This run uses the IHP SG13G2 PDK with a modified .lib file. The gates' delay, capacitance and power values were changed, so the results differ from those of the original IHP SG13G2. The other PDK files (.lef, .gds, wire RC) are unchanged.

<file path="src/rtl/irq_commit_sequencer.sv">
// rtl/irq_commit_sequencer.sv - commit-stage interrupt sequencer between ROB retirement and CSR file
//
// Purpose:
//   On an enabled pending interrupt, stalls dispatch, waits for the ROB to drain,
//   then fires one irq_taken/flush pulse with a precise EPC followed by one fetch
//   redirect to the trap handler. Retiring mret/ecall jumps win over interrupts.
//   A drain that never completes is aborted and followed by a holdoff window, and
//   a new interrupt is only accepted once an instruction has retired after the
//   previous redirect.
//
// Ports:
//   clk, rst          core clock, synchronous active-high reset
//   irq_req           enabled pending interrupt (already masked by mstatus.MIE)
//   rob_empty         ROB holds no instructions
//   commit_valid      at least one instruction retired this cycle
//   commit_next_pc    PC of oldest unretired instruction / next dispatch PC
//   sys_jump          mret/ecall retiring this cycle
//   pc_handler        trap vector target from CSR file
//   dispatch_stall    block dispatch into ROB
//   irq_taken         1-cycle pulse to CSR file, irq_epc valid alongside
//   irq_epc           exception PC
//   flush             1-cycle pipeline/ROB flush
//   redirect_valid    1-cycle fetch redirect, redirect_pc valid alongside
//   redirect_pc       redirect target
//   busy              sequencer not idle
//   drain_timeout     1-cycle pulse when a drain is aborted

module irq_commit_sequencer #(
  parameter int ADDR_WIDTH     = 32,
  parameter int DRAIN_MAX      = 255,
  parameter int HOLDOFF_CYCLES = 16,
  parameter int CNT_W          = 8
) (
  input  logic                  clk,
  input  logic                  rst,
  input  logic                  irq_req,
  input  logic                  rob_empty,
  input  logic                  commit_valid,
  input  logic [ADDR_WIDTH-1:0] commit_next_pc,
  input  logic                  sys_jump,
  input  logic [ADDR_WIDTH-1:0] pc_handler,
  output logic                  dispatch_stall,
  output logic                  irq_taken,
  output logic [ADDR_WIDTH-1:0] irq_epc,
  output logic                  flush,
  output logic                  redirect_valid,
  output logic [ADDR_WIDTH-1:0] redirect_pc,
  output logic                  busy,
  output logic                  drain_timeout
);

  typedef enum logic [2:0] {
    S_IDLE,
    S_DRAIN,
    S_TAKE,
    S_REDIRECT,
    S_HOLDOFF
  } state_t;

  localparam logic [CNT_W-1:0] DRAIN_LAST = CNT_W'(DRAIN_MAX - 1);
  localparam logic [CNT_W-1:0] HOLD_LAST  = CNT_W'(HOLDOFF_CYCLES - 1);
  localparam logic [CNT_W-1:0] CNT_MAX    = {CNT_W{1'b1}};

  state_t                state_q, state_d;
  logic [CNT_W-1:0]      cnt_q, cnt_d, cnt_inc;
  logic [ADDR_WIDTH-1:0] epc_q, tgt_q;
  logic                  progress_ok_q;
  logic                  dispatch_stall_q, irq_taken_q, flush_q;
  logic                  redirect_valid_q, busy_q, drain_timeout_q;

  // Shared drain/holdoff counter, saturating rather than wrapping.
  assign cnt_inc = (cnt_q == CNT_MAX) ? cnt_q : cnt_q + 1'b1;

  always_comb begin
    state_d = state_q;
    cnt_d   = cnt_q;
    unique case (state_q)
      S_IDLE: begin
        // A retiring system jump redirects on its own; the irq is looked at again next cycle.
        if (irq_req && progress_ok_q && !sys_jump) begin
          state_d = S_DRAIN;
          cnt_d   = '0;
        end
      end
      S_DRAIN: begin
        cnt_d = cnt_inc;
        if (sys_jump) begin
          state_d = S_IDLE;
        end else if (!irq_req) begin
          state_d = S_IDLE;
        end else if (rob_empty && !commit_valid) begin
          state_d = S_TAKE;
        end else if (cnt_q == DRAIN_LAST) begin
          state_d = S_HOLDOFF;
          cnt_d   = '0;
        end
      end
      S_TAKE:     state_d = S_REDIRECT;
      S_REDIRECT: state_d = S_IDLE;
      S_HOLDOFF: begin
        cnt_d = cnt_inc;
        if (cnt_q == HOLD_LAST) begin
          state_d = S_IDLE;
        end
      end
      default:    state_d = S_IDLE;
    endcase
  end

  always_ff @(posedge clk) begin
    if (rst) begin
      state_q          <= S_IDLE;
      cnt_q            <= '0;
      epc_q            <= '0;
      tgt_q            <= '0;
      progress_ok_q    <= 1'b1;
      dispatch_stall_q <= 1'b0;
      irq_taken_q      <= 1'b0;
      flush_q          <= 1'b0;
      redirect_valid_q <= 1'b0;
      busy_q           <= 1'b0;
      drain_timeout_q  <= 1'b0;
    end else begin
      state_q <= state_d;
      cnt_q   <= cnt_d;

      // With an empty ROB and nothing retiring, commit_next_pc is the precise EPC.
      if (state_q == S_DRAIN && state_d == S_TAKE) begin
        epc_q <= commit_next_pc;
      end
      if (state_q == S_TAKE) begin
        tgt_q <= pc_handler;
      end

      // TAKE's clear is written last so it wins over a same-cycle retirement.
      if (commit_valid) begin
        progress_ok_q <= 1'b1;
      end
      if (state_q == S_TAKE) begin
        progress_ok_q <= 1'b0;
      end

      // Outputs are registered from the next state so they line up with it.
      dispatch_stall_q <= (state_d == S_DRAIN) || (state_d == S_TAKE) || (state_d == S_REDIRECT);
      busy_q           <= (state_d != S_IDLE);
      irq_taken_q      <= (state_d == S_TAKE);
      flush_q          <= (state_d == S_TAKE);
      redirect_valid_q <= (state_d == S_REDIRECT);
      drain_timeout_q  <= (state_q == S_DRAIN) && (state_d == S_HOLDOFF);
    end
  end

  assign dispatch_stall = dispatch_stall_q;
  assign irq_taken      = irq_taken_q;
  assign irq_epc        = epc_q;
  assign flush          = flush_q;
  assign redirect_valid = redirect_valid_q;
  assign redirect_pc    = tgt_q;
  assign busy           = busy_q;
  assign drain_timeout  = drain_timeout_q;

endmodule

</file>
<file path="config.mk">
export PLATFORM = ihp-sg13g2
export DESIGN_NAME = irq_commit_sequencer
export DESIGN_NICKNAME = d
export VERILOG_FILES = /design/src/rtl/irq_commit_sequencer.sv
export SDC_FILE = /design/constraint.sdc
export NUM_CORES = 1
export LEC_CHECK = 0
export ABC_AREA = 1
export ABC_CLOCK_PERIOD_IN_PS = 1200
export BUFFER_PORTS_ARGS = -buffer_cell sg13g2_buf_2
export CAP_MARGIN = 10
export CORE_AREA = 18 18 134 137
export DETAILED_ROUTE_END_ITERATION = 8
export DIE_AREA = 0 0 152 155
export LIB_FILES = /design/modified/sg13g2_stdcell_typ_1p20V_25C.lib
export PLACE_DENSITY = 0.79
export SLEW_MARGIN = 10
export SYNTH_ARGS = -nofsm -noshare
export SYNTH_HDL_FRONTEND = slang
export SYNTH_SLANG_ARGS = --single-unit
export TNS_END_PERCENT = 100
</file>
<file path="constraint.sdc">
create_clock -name clk -period 1.2 [get_ports clk]
set_input_delay 0.12 -clock clk [delete_from_list [all_inputs] [get_ports clk]]
set_output_delay 0.12 -clock clk [all_outputs]
set_load 0.02 [all_outputs]
</file>
<file path="ihp-sg13g2_excerpts/config.mk">
# Excerpt of ihp-sg13g2/config.mk
# The design's config.mk overrides what is set with ?=.
export DONT_USE_CELLS += \
sg13g2_lgcp_1 \
sg13g2_sighold \
sg13g2_slgcp_1 \
sg13g2_dfrbp_2
export CORE_MARGIN ?= 17.5
export PLACE_DENSITY ?= 0.65
export MIN_ROUTING_LAYER    ?= Metal2
export MAX_ROUTING_LAYER    ?= Metal5
</file>
<file path="ihp-sg13g2_excerpts/tech.lef">
# Excerpt of ihp-sg13g2/lef/sg13g2_tech.lef
LAYER Metal1
  TYPE ROUTING ;
  DIRECTION HORIZONTAL ;
  PITCH 0.42 ;
  WIDTH 0.16 ;
END Metal1
LAYER Metal2
  TYPE ROUTING ;
  DIRECTION VERTICAL ;
  PITCH 0.48 ;
  WIDTH 0.20 ;
END Metal2
LAYER Metal3
  TYPE ROUTING ;
  DIRECTION HORIZONTAL ;
  PITCH 0.42 ;
  WIDTH 0.20 ;
END Metal3
LAYER Metal4
  TYPE ROUTING ;
  DIRECTION VERTICAL ;
  PITCH 0.48 ;
  WIDTH 0.20 ;
END Metal4
LAYER Metal5
  TYPE ROUTING ;
  DIRECTION HORIZONTAL ;
  PITCH 0.42 ;
  WIDTH 0.20 ;
END Metal5
# Excerpt of ihp-sg13g2/lef/sg13g2_stdcell.lef
SITE CoreSite
  CLASS CORE ;
  SIZE 0.48 BY 3.78 ;
END CoreSite
</file>
<file path="ihp-sg13g2_excerpts/setRC.tcl">
# Excerpt of ihp-sg13g2/setRC.tcl
# Resistance in kohm and capacitance in pF, per um of wire. Final timing uses extracted values instead.
set_layer_rc -layer Metal2 -resistance 2.53519E-03 -capacitance 1.69121E-04
set_layer_rc -layer Metal3 -resistance 1.54329E-03 -capacitance 1.82832E-04
set_layer_rc -layer Metal4 -resistance 6.31424E-04 -capacitance 1.66454E-04
set_layer_rc -layer Metal5 -resistance 6.84051E-04 -capacitance 8.57431E-05
set_wire_rc -signal -resistance 2.07259E-03 -capacitance 1.73072E-04
set_wire_rc -clock -resistance 2.48603E-03 -capacitance 1.44812E-04
</file>
<file path="ihp-sg13g2_excerpts/modified/cells.lib">
/* modified .lib (not the original values) */
/* An excerpt, not the whole library; the values are the modified ones that the flow read. Cells:
   for some kinds of gate, the type with the most total area after synthesis of run 1. Some cells of
   the worst setup path after layout of run 1 are included. Delay tables are given for some arcs of
   that path, cut to the rows and columns near its slews and loads. Further tables are examples,
   with their first few index points only. Everything else is left out. */
/* /design/modified/sg13g2_stdcell_typ_1p20V_25C.lib (modified) */
library (sg13g2_stdcell_typ_1p20V_25C) {
  delay_model : table_lookup;
  capacitive_load_unit (1,pf);
  leakage_power_unit : "1pW";
  time_unit : "1ns";
  voltage_unit : "1V";
  nom_voltage : 1.2;
  power_lut_template (POWER_7x7ds1) {
    variable_1 : input_transition_time;
    variable_2 : total_output_net_capacitance;
  }
  lu_table_template (TIMING_DELAY_7x7ds1) {
    variable_1 : input_net_transition;
    variable_2 : total_output_net_capacitance;
  }
  power_lut_template (passive_POWER_7x1ds1) {
    variable_1 : input_transition_time;
  }
  cell (sg13g2_a21oi_1) {
    area : 9.072;
    cell_leakage_power : 74.41;
    pin (Y) {
      direction : "output";
      function : "!((A1*A2)+B1)";
      max_capacitance : 0.3;
      timing () {
        related_pin : "A1";
        timing_sense : negative_unate;
        timing_type : combinational;
        cell_rise (TIMING_DELAY_7x7ds1) {
          index_1 ("0.0186, 0.0966");
          index_2 ("0.001, 0.0234, 0.039");
          values ( \
            "0.041281, 0.157259, 0.236488", \
            "0.0639301, 0.185823, 0.265425" \
          );
        }
      }
      internal_power () {
        related_pin : "B1";
        rise_power (POWER_7x7ds1) {
          index_1 ("0.0186, 0.0966, 0.174");
          index_2 ("0.001, 0.0234, 0.039");
          values ( \
            "0.00167563, 0.00200996, 0.00197912", \
            "0.00163122, 0.00182401, 0.00185989", \
            "0.00174628, 0.00176681, 0.00181127" \
          );
        }
      }
    }
    pin (A1) {
      direction : "input";
      capacitance : 0.00280295;
    }
    pin (A2) {
      direction : "input";
      capacitance : 0.00283603;
    }
    pin (B1) {
      direction : "input";
      capacitance : 0.00267681;
    }
  }
  cell (sg13g2_buf_1) {
    area : 7.2576;
    cell_leakage_power : 71.7061;
    pin (X) {
      direction : "output";
      function : "A";
      max_capacitance : 0.3;
    }
    pin (A) {
      direction : "input";
      capacitance : 0.00278397;
    }
  }
  cell (sg13g2_buf_4) {
    area : 14.5152;
    pin (X) {
      direction : "output";
      function : "A";
      max_capacitance : 1.2;
      timing () {
        related_pin : "A";
        timing_sense : positive_unate;
        timing_type : combinational;
        cell_rise (TIMING_DELAY_7x7ds1) {
          index_1 ("0.0186, 0.0966");
          index_2 ("0.001, 0.0936, 0.156");
          values ( \
            "0.0694454, 0.143543, 0.186684", \
            "0.110311, 0.185567, 0.228484" \
          );
        }
      }
    }
    pin (A) {
      direction : "input";
      capacitance : 0.00455364;
    }
  }
  cell (sg13g2_dfrbpq_1) {
    area : 48.9888;
    cell_leakage_power : 270.573;
    pin (Q) {
      direction : "output";
      function : "IQ";
      max_capacitance : 0.3;
      timing () {
        related_pin : "CLK";
        timing_sense : non_unate;
        timing_type : rising_edge;
        cell_fall (TIMING_DELAY_7x7ds1) {
          index_1 ("0.0186, 0.0966, 0.174");
          index_2 ("0.001, 0.0234, 0.039");
          values ( \
            "0.129599, 0.175659, 0.204734", \
            "0.161191, 0.207357, 0.236547", \
            "0.182429, 0.22857, 0.257728" \
          );
        }
      }
    }
    pin (CLK) {
      direction : "input";
      capacitance : 0.00274198;
      internal_power () {
        rise_power (passive_POWER_7x1ds1) {
          index_1 ("0.0186, 0.0966");
          values ( \
            "0.0135876, 0.0131124" \
          );
        }
      }
    }
    pin (D) {
      direction : "input";
      capacitance : 0.00140542;
    }
    pin (RESET_B) {
      direction : "input";
      capacitance : 0.00503579;
    }
    ff (IQ,IQN) {
      clear : "RESET_B'";
      clocked_on : "CLK";
      next_state : "D";
    }
  }
  cell (sg13g2_inv_1) {
    area : 5.4432;
    cell_leakage_power : 48.5125;
    pin (Y) {
      direction : "output";
      function : "!(A)";
      max_capacitance : 0.3;
      timing () {
        related_pin : "A";
        timing_sense : negative_unate;
        timing_type : combinational;
        cell_rise (TIMING_DELAY_7x7ds1) {
          index_1 ("0.0186, 0.0966");
          index_2 ("0.001, 0.0234, 0.039");
          values ( \
            "0.0191252, 0.0789541, 0.119167", \
            "0.0370451, 0.118462, 0.160278" \
          );
        }
      }
    }
    pin (A) {
      direction : "input";
      capacitance : 0.00306817;
    }
  }
  cell (sg13g2_nand2_1) {
    area : 7.2576;
    cell_leakage_power : 68.2463;
    pin (Y) {
      direction : "output";
      function : "!(A*B)";
      max_capacitance : 0.3;
      internal_power () {
        related_pin : "B";
        rise_power (POWER_7x7ds1) {
          index_1 ("0.0186, 0.0966, 0.174");
          index_2 ("0.001, 0.0234, 0.039");
          values ( \
            "0.00201406, 0.00216639, 0.00214091", \
            "0.00185655, 0.00202584, 0.0020312", \
            "0.00197667, 0.00196217, 0.00200048" \
          );
        }
      }
    }
    pin (A) {
      direction : "input";
      capacitance : 0.00320338;
    }
    pin (B) {
      direction : "input";
      capacitance : 0.00330571;
    }
  }
  cell (sg13g2_nand2_2) {
    area : 10.8864;
    pin (Y) {
      direction : "output";
      function : "!(A*B)";
      max_capacitance : 0.6;
      timing () {
        related_pin : "A";
        timing_sense : negative_unate;
        timing_type : combinational;
        cell_fall (TIMING_DELAY_7x7ds1) {
          index_1 ("0.0186, 0.0966");
          index_2 ("0.001, 0.0468, 0.078");
          values ( \
            "0.0241503, 0.111784, 0.169637", \
            "0.0423379, 0.1478, 0.206356" \
          );
        }
      }
    }
    pin (A) {
      direction : "input";
      capacitance : 0.0062067;
    }
    pin (B) {
      direction : "input";
      capacitance : 0.00634157;
    }
  }
  cell (sg13g2_nor2_1) {
    area : 7.2576;
    cell_leakage_power : 42.291;
    pin (Y) {
      direction : "output";
      function : "!(A+B)";
      max_capacitance : 0.3;
      timing () {
        related_pin : "B";
        timing_sense : negative_unate;
        timing_type : combinational;
        cell_rise (TIMING_DELAY_7x7ds1) {
          index_1 ("0.0186, 0.0966, 0.174");
          index_2 ("0.001, 0.0234, 0.039");
          values ( \
            "0.0474946, 0.224965, 0.345689", \
            "0.0781465, 0.272272, 0.393131", \
            "0.0947034, 0.316842, 0.439425" \
          );
        }
      }
    }
    pin (A) {
      direction : "input";
      capacitance : 0.00343597;
    }
    pin (B) {
      direction : "input";
      capacitance : 0.00329854;
    }
  }
  cell (sg13g2_o21ai_1) {
    area : 9.072;
    cell_leakage_power : 102.578;
    pin (Y) {
      direction : "output";
      function : "!((A1+A2)*B1)";
      max_capacitance : 0.3;
      timing () {
        related_pin : "A1";
        timing_sense : negative_unate;
        timing_type : combinational;
        cell_rise (TIMING_DELAY_7x7ds1) {
          index_1 ("0.0186, 0.0966");
          index_2 ("0.001, 0.0234, 0.039");
          values ( \
            "0.0648363, 0.216918, 0.321054", \
            "0.0924879, 0.248351, 0.352762" \
          );
        }
      }
    }
    pin (A1) {
      direction : "input";
      capacitance : 0.0032704;
    }
    pin (A2) {
      direction : "input";
      capacitance : 0.00324038;
    }
    pin (B1) {
      direction : "input";
      capacitance : 0.00311334;
    }
  }
  cell (sg13g2_or2_1) {
    area : 9.072;
    cell_leakage_power : 67.788;
    pin (X) {
      direction : "output";
      function : "(A+B)";
      max_capacitance : 0.3;
      timing () {
        related_pin : "A";
        timing_sense : positive_unate;
        timing_type : combinational;
        cell_rise (TIMING_DELAY_7x7ds1) {
          index_1 ("0.0186, 0.0966, 0.174");
          index_2 ("0.001, 0.0234, 0.039");
          values ( \
            "0.0479117, 0.10399, 0.140908", \
            "0.0795008, 0.136024, 0.172987", \
            "0.0998725, 0.157134, 0.194063" \
          );
        }
      }
    }
    pin (A) {
      direction : "input";
      capacitance : 0.0021725;
    }
    pin (B) {
      direction : "input";
      capacitance : 0.00202147;
    }
  }
  cell (sg13g2_tiehi) {
    area : 7.2576;
    cell_leakage_power : 51.6788;
    pin (L_HI) {
      direction : "output";
      function : "1";
    }
  }
}
</file>
Results with the modified .lib:
# Word-level counts from Yosys, hierarchy flattened
# Cells that the tools add are included.
[word_totals] register_bits=81
[op_classes] n_mux=16 n_addsub=1 n_eq_ne=11 n_reduce_logical=14
[ops] cell="$mux 8" count=6
[ops] cell="$pmux 8 s3" count=1
[ops] cell="$mux 3" count=6
[ops] cell="$eq 8x8->1 const B" count=2
[ops] cell="$pmux 3 s4" count=1
[ops] cell="$eq 3x2->1 const B" count=3
[ops] cell="$add 8x1->8 const B" count=1
[ops] cell="$eq 8x4->1 const B" count=1
[ops] cell="$eq 3x1->1 const B" count=2
[ops] cell="$eq 3x3->1 const B" count=2
[ops] cell="$reduce_bool 3->1" count=2
[ops] cell="$logic_and 1x1->1" count=5
[ops] cell="$logic_not 3->1" count=1
[ops] cell="$logic_not 1->1" count=2
[ops] cell="$logic_or 1x1->1" count=2
[ops] cell="$mux 1" count=2
[ops] cell="$ne 2x2->1 const B" count=1
[ops] cell="$reduce_and 2->1" count=1
[ops] cell="$reduce_bool 2->1" count=1

# Depth between registers and ports, before layout
# Gate-level depths: netlist of run 1.
[logic_depth] word_depth=9 ltp_mapped=10 mapped_depth_nobuf=9

# Least setup slack after synthesis of run 1
# No wires, ideal clock.
[synth_timing] kind="register to register" from="register cnt_q[4]" to="register epc_q[2], in the netlist irq_epc[2]" path_slack_ns=0.245 period_less_slack_ns=0.955 arrival_ns=0.851 path_stages_with_launch=10 cell_sequence="dfrbpq_1 -> nand2_1 -> nor2_2 -> nand2_1 -> nand2_1 -> nand2_2 -> nand2_2 -> buf_4 -> nand2_1 -> a21oi_1"
[synth_between] elab_chain_len=8
[synth_lines] element="from (decl)" line_no="65" text="logic [CNT_W-1:0] cnt_q, cnt_d, cnt_inc;"
[synth_lines] element="from (signal assigned)" line_no="125" text="cnt_q <= cnt_d;"
[synth_lines] element="$eq 8x8->1" line_no="93" text="end else if (cnt_q == DRAIN_LAST) begin"
[synth_lines] element="$mux 3" line_no="93"
[synth_lines] element="$mux 3" line_no="91" text="end else if (rob_empty && !commit_valid) begin"
[synth_lines] element="$mux 3" line_no="89" text="end else if (!irq_req) begin"
[synth_lines] element="$mux 3" line_no="87" text="if (sys_jump) begin"
[synth_lines] element="$pmux 3 s4 *" line_no="77" text="unique case (state_q)"
[synth_lines] element="$eq 3x2->1 *" line_no="128" text="if (state_q == S_DRAIN && state_d == S_TAKE) begin"
[synth_lines] element="$logic_and 1x1->1 *" line_no="128"
[synth_lines] element="to (signal assigned)" line_no="129" text="epc_q <= commit_next_pc;"
[synth_lines] element="to (decl)" line_no="66" text="logic [ADDR_WIDTH-1:0] epc_q, tgt_q;"
# Mark *: on every way between the ends. The rest lies on a longest branch, timed or not.
# A chain may end at the register's enable or synchronous reset.

# Worst setup path after layout of run 1
[layout_timing] from="register cnt_q[0]" to="register epc_q[12], in the netlist irq_epc[12]"
# Same word-level chain as after synthesis.

# The excerpt's cells in the synthesized netlist of run 1
[synth_cells_by_type] lib_cell="dfrbpq_1" count=81 total_area_um2=3968.1
[synth_cells_by_type] lib_cell="a21oi_1" count=76 total_area_um2=689.5
[synth_cells_by_type] lib_cell="nand2_1" count=74 total_area_um2=537.1
[synth_cells_by_type] lib_cell="o21ai_1" count=38 total_area_um2=344.7
[synth_cells_by_type] lib_cell="inv_1" count=59 total_area_um2=321.1
[synth_cells_by_type] lib_cell="buf_1" count=23 total_area_um2=166.9
[synth_cells_by_type] lib_cell="buf_4" count=3 total_area_um2=43.5
[synth_cells_by_type] lib_cell="nor2_1" count=4 total_area_um2=29.0
[synth_cells_by_type] lib_cell="nand2_2" count=2 total_area_um2=21.8
[synth_cells_by_type] lib_cell="or2_1" count=1 total_area_um2=9.1
[synth_cells_by_type] lib_cell="tiehi" count=1 total_area_um2=7.3
[synth_cells_by_type] lib_cell="types not in the excerpt (6)" count=55 total_area_um2=508.0
[synth_cells_by_type] lib_cell="total" count=417 total_area_um2=6646.1

# Slew, load and delay along the final worst setup path of run 1
# Loads are pin plus wire capacitance. Wire resistance can move a delay away from a plain table lookup.
[layout_path_start] kind="register to register" launch_clk_at_ns=0.3538
[layout_arcs] lib_cell="dfrbpq_1" arc="CLK->Q" edge_in_out="rise->fall" wire_delay_in_ns=0.0000 input_slew_ns=0.0348 fanout=6 output_load_pF=0.0243 cell_delay_ns=0.1839 out_arrival_ns=0.5377
[layout_arcs] lib_cell="inv_1" arc="A->Y" edge_in_out="fall->rise" wire_delay_in_ns=0.0001 input_slew_ns=0.0675 fanout=1 output_load_pF=0.0039 cell_delay_ns=0.0398 out_arrival_ns=0.5776
[layout_arcs] lib_cell="nand2_1" arc="A->Y" edge_in_out="rise->fall" wire_delay_in_ns=0.0000 input_slew_ns=0.0306 fanout=1 output_load_pF=0.0049 cell_delay_ns=0.0439 out_arrival_ns=0.6215
[layout_arcs] lib_cell="nor2_1" arc="B->Y" edge_in_out="fall->rise" wire_delay_in_ns=0.0001 input_slew_ns=0.0394 fanout=2 output_load_pF=0.0088 cell_delay_ns=0.1192 out_arrival_ns=0.7408
[layout_arcs] lib_cell="nand2_1" arc="A->Y" edge_in_out="rise->fall" wire_delay_in_ns=0.0001 input_slew_ns=0.1212 fanout=3 output_load_pF=0.0121 cell_delay_ns=0.1012 out_arrival_ns=0.8421
[layout_arcs] lib_cell="nand2_1" arc="A->Y" edge_in_out="fall->rise" wire_delay_in_ns=0.0001 input_slew_ns=0.0816 fanout=1 output_load_pF=0.0069 cell_delay_ns=0.0533 out_arrival_ns=0.8955
[layout_arcs] lib_cell="nand2_2" arc="A->Y" edge_in_out="rise->fall" wire_delay_in_ns=0.0001 input_slew_ns=0.0420 fanout=2 output_load_pF=0.0138 cell_delay_ns=0.0554 out_arrival_ns=0.9510
[layout_arcs] lib_cell="nand2_2" arc="B->Y" edge_in_out="fall->rise" wire_delay_in_ns=0.0002 input_slew_ns=0.0473 fanout=8 output_load_pF=0.0413 cell_delay_ns=0.0846 out_arrival_ns=1.0358
[layout_arcs] lib_cell="buf_4" arc="A->X" edge_in_out="rise->rise" wire_delay_in_ns=0.0000 input_slew_ns=0.0855 fanout=6 output_load_pF=0.0307 cell_delay_ns=0.1284 out_arrival_ns=1.1642
[layout_arcs] lib_cell="nand2_1" arc="A->Y" edge_in_out="rise->fall" wire_delay_in_ns=0.0003 input_slew_ns=0.0468 fanout=1 output_load_pF=0.0110 cell_delay_ns=0.0724 out_arrival_ns=1.2370
[layout_arcs] lib_cell="a21oi_1" arc="A1->Y" edge_in_out="fall->rise" wire_delay_in_ns=0.0002 input_slew_ns=0.0658 fanout=1 output_load_pF=0.0099 cell_delay_ns=0.1026 out_arrival_ns=1.3397
[layout_path_end] arrival_ns=1.3399 required_ns=1.4412 path_slack_ns=0.1012

Results with the modified .lib:
==> results of run 1 <==
worst paths after layout:
| path | slack (ns) | cells past startpoint | start | end |
|---|---|---|---|---|
| max | 0.10 | 10 | cnt_q[0]$_SDFFE_PP0P_ | irq_epc[12]$_SDFFE_PP0P_ |
| min | 0.02 | 4 | rob_empty | drain_timeout$_SDFF_PP0_ |
| min reg2reg | 0.24 | 2 | redirect_pc[19]$_SDFFE_PP0P_ | redirect_pc[19]$_SDFFE_PP0P_ |
| max reg2reg | 0.10 | 10 | cnt_q[0]$_SDFFE_PP0P_ | irq_epc[12]$_SDFFE_PP0P_ |
metal layers:
layer   vias to the layer above  wire, microns  GRT usage (%)
Metal3                      129           6630           13.0
Metal5                        -              0              0
Metal4                        0            929          0.277
Metal2                     1831           9730           28.1
Metal1                     2021              -              -
through the flow:
| step | utilization [%] | area (sq um) | instances | hold WS, ns |
|---|---|---|---|---|
| 6_report | 75.8 | 10300 | 758 | 0.0188 |
| 5_1_grt | 75.8 | 10300 | 758 | 0.0121 |
| 4_1_cts | 75.3 | 10200 | 754 | 0.00714 |
| 3_5_place_dp | 63.7 | 8630 | 656 | 0.236 |
| 3_3_place_gp | 63.7 | 8630 | 656 | 0.234 |
| 2_1_floorplan | - | 7230 | 497 | 0.215 |
cells by family after synthesis:
kind of cell    Yosys count  synth area share [%]
other cells               1                 0.109
simple gates            136                  16.6
buf+inv                  85                  8.00
compound gates          114                  15.6
flops                    81                  59.7
timing repair:
action	4_1_cts	5_1_grt
gates resized for setup	0	11
setup endpoints to repair	0	25
endpoints found under the hold margin	67	0
setup buffers	0	5
hold buffers	66	0
critical path, cell delays in order, from the launching register on:
cell      delay, ns
dfrbpq_1       0.18
inv_1          0.04
nand2_1        0.04
nor2_1         0.12
nand2_1        0.10
nand2_1        0.05
nand2_2        0.06
nand2_2        0.08
buf_4          0.13
nand2_1        0.07
a21oi_1        0.10
flip-flops by register name, summed over array words and instances (netlist names):
register,flops
irq_epc,32
redirect_pc,32
cnt_q,8
state_q,3
busy,1
dispatch_stall,1
drain_timeout,1
flush,1
progress_ok_q,1
redirect_valid,1
layout by cell type (no fill, tap or decap), drive strengths merged:
master	n
buf	221
nand3	46
tiehi	81
nand2b	4
dlygate4sd3	66
a21oi	76
nand4	1
nand2	76
nand3b	1
or2	1
nor3	1
inv	59
o21ai	38
dfrbpq	81
nor2	6
area by class of cell:
type | count | area [sq um]
Sequential cell | 81 | 3970
Fill cell | 539 | 3280
Tie cell | 81 | 588
Inverter | 59 | 325
Clock buffer | 32 | 501
Timing Repair Buffer | 255 | 2750
Multi-Input combinational cell | 250 | 2140
power by group through the flow:
| stage | combinational [mW] | clock, mW | sequential, mW |
|---|---|---|---|
| 3_3_place_gp | 0.259 | 0 | 4.57 |
| 4_1_cts | 0.440 | 2.35 | 4.52 |
| 5_1_grt | 0.492 | 2.46 | 4.52 |
| 6_report | 0.461 | 2.32 | 4.52 |
| 2_1_floorplan | 0.104 | 0 | 4.58 |
| 3_5_place_dp | 0.266 | 0 | 4.57 |
==> metrics.yaml, run 1 <==
cts_tree: "built"
synthToLayoutAreaGrowth_pct: 54.6
dpl_worst_slack_ns: 0.0587
p_switching_mw: 0.971
drc: 0
report.final.slew_viol_count: 0
hold_path_class: "in2reg"
io_pins: 140
clkTransAtPathRegs_ns: 0.04
yosysWarningCount: 1
final_layout_size_suffix_gt1_share_pct: 22.8
max_cap_viol_count: 0
drt-total-wl_microns: 17300
ys.flop_type: "dfrbpq_1"
yosys-top-cells-count: "81 x dfrbpq_1, 76 x a21oi_1, 74 x nand2_1"
crit_type: "reg2reg"
p_leak_nw: 223
postRouteAntennaNets: 0
status: "finished with violations"
power_frac_seq_pct: 61.9
tightest_slew_ns: 0.220
clockBufferDepth: 2
synth_top_area_share_pct: 59.7
synthTopCellsByArea: "dfrbpq_1 60%, a21oi_1 10%, nand2_1 8.1%"
grtUsageTotal_pct: 9.80
hpwl_microns: 11700
rsz0062_at_grt: "false"
clk_latency_ns: 0.36
yosysMostFrequentCell: "dfrbpq_1"
internal_power_mw: 6.34
slew_headroom_pct: 91.2
netlist_instances: 417
yosys.cell_types.count: 17
yosys.area.top_type: "dfrbpq_1"
finalWorstSetupSlack_ns: 0.101
total_power_mw: 7.31
root_buffer: "buf_4"
numCtsBuffers: 17
power_density_mw_per_mm2: 712
coreArea_sq_mm: 0.0136
tap_cells: 0
initial_core_util_pct: 49.0
drt_iter0_drc: 227
crit_required_ns: 1.44
avgViaCountPerCell: 5.25
gr-total-overflow: 0
die_w_microns: 152
antenna_found_initial: 0
gp_congestion: 0.555
clkPwrFrac_pct: 31.8
critPathMaxFanout: 8
synth_area_per_cell_sq_um: 15.9
ys_seq_elements: 81
setup-tns-final_ns: 0
grt_pass1_vias: 3771
p_sw_share_pct: 13.3
fin_crit_ns: 1.10
syn_area_sq_mm: 0.00665
grt_pass1_wl_microns: 25800
portBuffers: 139
cts.sinks: 81
first_pass_iters: 4
finalCritPeriodShare_pct: 91.6
worstSetupStartpointType: "register"
ir_drop_mv: 16.1
fp.dieH_microns: 155
hold_viol_final: 0
grt_max_degree: 17
final_nets: 815
comb_power_share_pct: 6.3
rows: 31
max_freq_mhz: 910
vias: 3981
seq_area_frac_synth_pct: 59.7
htreeDepth: 4
diodes: 0
violations: "fanout limit"
fanout_violations: 1
wl_per_cell_microns: 22.8
design.die.area_sq_mm: 0.0236
arrival_ns: 1.34
setup_viol: 0
finClkSkew_ns: 0.00396
worstSetupEndpointType: "register"
(Power assumes the default switching activity.)
==> run 2: changes to the inputs <==
--- a/config.mk
+++ b/config.mk
@@ -7,8 +7,7 @@
 export LEC_CHECK = 0
 export ABC_AREA = 1
 export ABC_CLOCK_PERIOD_IN_PS = 1200
-export BUFFER_PORTS_ARGS = -buffer_cell sg13g2_buf_2
-export CAP_MARGIN = 10
+export BUFFER_PORTS_ARGS = -buffer_cell sg13g2_buf_1
 export CORE_AREA = 18 18 134 137
 export DETAILED_ROUTE_END_ITERATION = 8
 export DIE_AREA = 0 0 152 155
==> constraint.sdc (replaced) <==
create_clock -name clk -period 1.2 [get_ports clk]
set_input_delay 0 -clock clk [delete_from_list [all_inputs] [get_ports clk]]
set_output_delay 0 -clock clk [all_outputs]
set_load 0.02 [all_outputs]
Results with the modified .lib:
==> run 2 against run 1 <==
Net effect: the run still ends with fanout limit unresolved; combinational power decreased by 5.6%; via count down 0.33%; sequential share of layout area increased by 0.86 points; critical endpoint is now cnt_q[5]$_SDFFE_PP0P_; largest cell class unchanged; highest routed layer unchanged.
==> metrics.yaml, run 2 (synthesis results as in run 1) <==
status: "finished with violations"
violations: "fanout limit"
setup-tns-final_ns: 0
numCtsBuffers: 17
final_layout_size_suffix_gt1_share_pct: 4.49
use_metal4_pct: 0.693
portBuffers: 139
clockBufferDepth: 2
root_buffer: "buf_4"
fin_crit_ns: 1.12
slowest_delay_ns: 0.40
whs_ns: 0.0711
vias: 3968
cts_setup_buffers: 0
crit_type: "in2reg"
max_freq_mhz: 894
tightest_slew_ns: 0.215
clk_latency_ns: 0.35
worstSetupEndpointType: "register"
cp.depth: 10
tap_cells: 0
io_pins: 140
worst-path-buf-inv: 3
finalCritPeriodShare_pct: 93.2
use_metal2_pct: 29.8
postRouteAntennaNets: 0
gp_congestion: 0.555
final_area_sq_mm: 0.0100
grt_pass1_wl_microns: 27500
ir_drop_mv: 14.5
utilization_pct: 74.1
final_nets: 815
busiest_layer: "Metal2"
grt_pass1_vias: 3950
critPathMaxFanout: 7
antenna_found_initial: 0
report.final.slew_viol_count: 0
crit_required_ns: 1.45
rows: 31
grtUsagemetal3_pct: 13.2
finalWorstSetupSlack_ns: 0.0819
dp.cells: 656
wl_per_cell_microns: 23.0
first_pass_iters: 4
grt_max_degree: 17
layout_common_cells: "189 x buf_1, 81 x dfrbpq_1, 81 x tiehi, 76 x a21oi_1, 73 x nand2_1"
fp.dieH_microns: 155
die_w_microns: 152
crit_chain: "dlygate4sd3_1 -> buf_1 -> nand2_1 -> a21oi_1 -> dlygate4sd3_1 -> nand3_1 -> nand2_1 -> nand2_2 -> nand2_1 -> a21oi_1"
gr-total-overflow: 0
dpl_worst_slack_ns: 0.0371
total_power_mw: 7.28
setup_viol: 0
cts.sinks: 81
max_cap_viol_count: 0
drt_iter0_drc: 204
grtUsageTotal_pct: 10.3
htreeDepth: 4
hpwl_microns: 11900
coreArea_sq_mm: 0.0136
cts_tree: "built"
clkTransAtPathRegs_ns: 0.04
critPathTopFamily: "buffers and inverters"
cp_slowest_cell: "dlygate4sd3_1"
worst_r2r_path_depth: 9
p_leak_nw: 228
fanout_violations: 1
synthToLayoutAreaGrowth_pct: 51.1
hold_path_class: "in2reg"
dpl-instance-area_sq_mm: 0.00838
drc: 0
hold_viol_final: 0
avgViaCountPerCell: 5.23
layout_commonest_cell: "buf_1"
whs_path_depth: 7
arrival_ns: 1.37
path_common_cell: "nand2_1"
drt-total-wl_microns: 17500
power_density_mw_per_mm2: 725
finalNonFillerCells: 758
design.die.area_sq_mm: 0.0236
worstSetupStartpointType: "primary input"
slew_headroom_pct: 91.4
initial_core_util_pct: 49.0
finClkSkew_ns: 0.00379
diodes: 0
-- run 2: cell count changes in the layout (fill, tap and decap cells not counted), sizes merged --
cell         delta
buf             -4
dlygate4sd3     +4
-- run 2: worst min-delay path, delay by kind of cell --
| family | cells | cell delay [ns] |
|---|---|---|
| and+or+nand+nor | 3 | 0.18 |
| buffers and inverters | 3 | 0.15 |
| AOI/OAI and AO/OA | 1 | 0.07 |
-- run 2: repair_timing --
action                                  in CTS  in global routing
hold buffers                                70                  0
resized for setup                            0                 10
endpoints found under the setup margin       0                 43
hold endpoints to repair                    69                  0
-- run 2: final timing paths --
kind / start / end / slack, ns
max reg2reg: cnt_q[4]$_SDFFE_PP0P_ / irq_epc[22]$_SDFFE_PP0P_ / 0.10
min: sys_jump / state_q[0]$_SDFF_PP0_ / 0.07
min reg2reg: redirect_pc[22]$_SDFFE_PP0P_ / redirect_pc[22]$_SDFFE_PP0P_ / 0.24
max: irq_req / cnt_q[5]$_SDFFE_PP0P_ / 0.08
-- run 2: final cells by class --
class,count,area (sq um)
clock buffer,32,501
fill,566,3510
inverter,59,321
multi-input combinational,250,2150
sequential,81,3970
tie,81,588
timing repair buffer,255,2520
-- run 2: per-layer routing --
layer / share of wire [%] / wire length (microns)
Metal2: 57 / 9880
Metal3: 38 / 6600
Metal4: 5.6 / 982
Metal5: 0 / 0
-- run 2: power by group --
group / switching [mW] / internal [mW]
sequential: 0.00756 / 4.52
clock: 0.786 / 1.54
combinational: 0.181 / 0.254
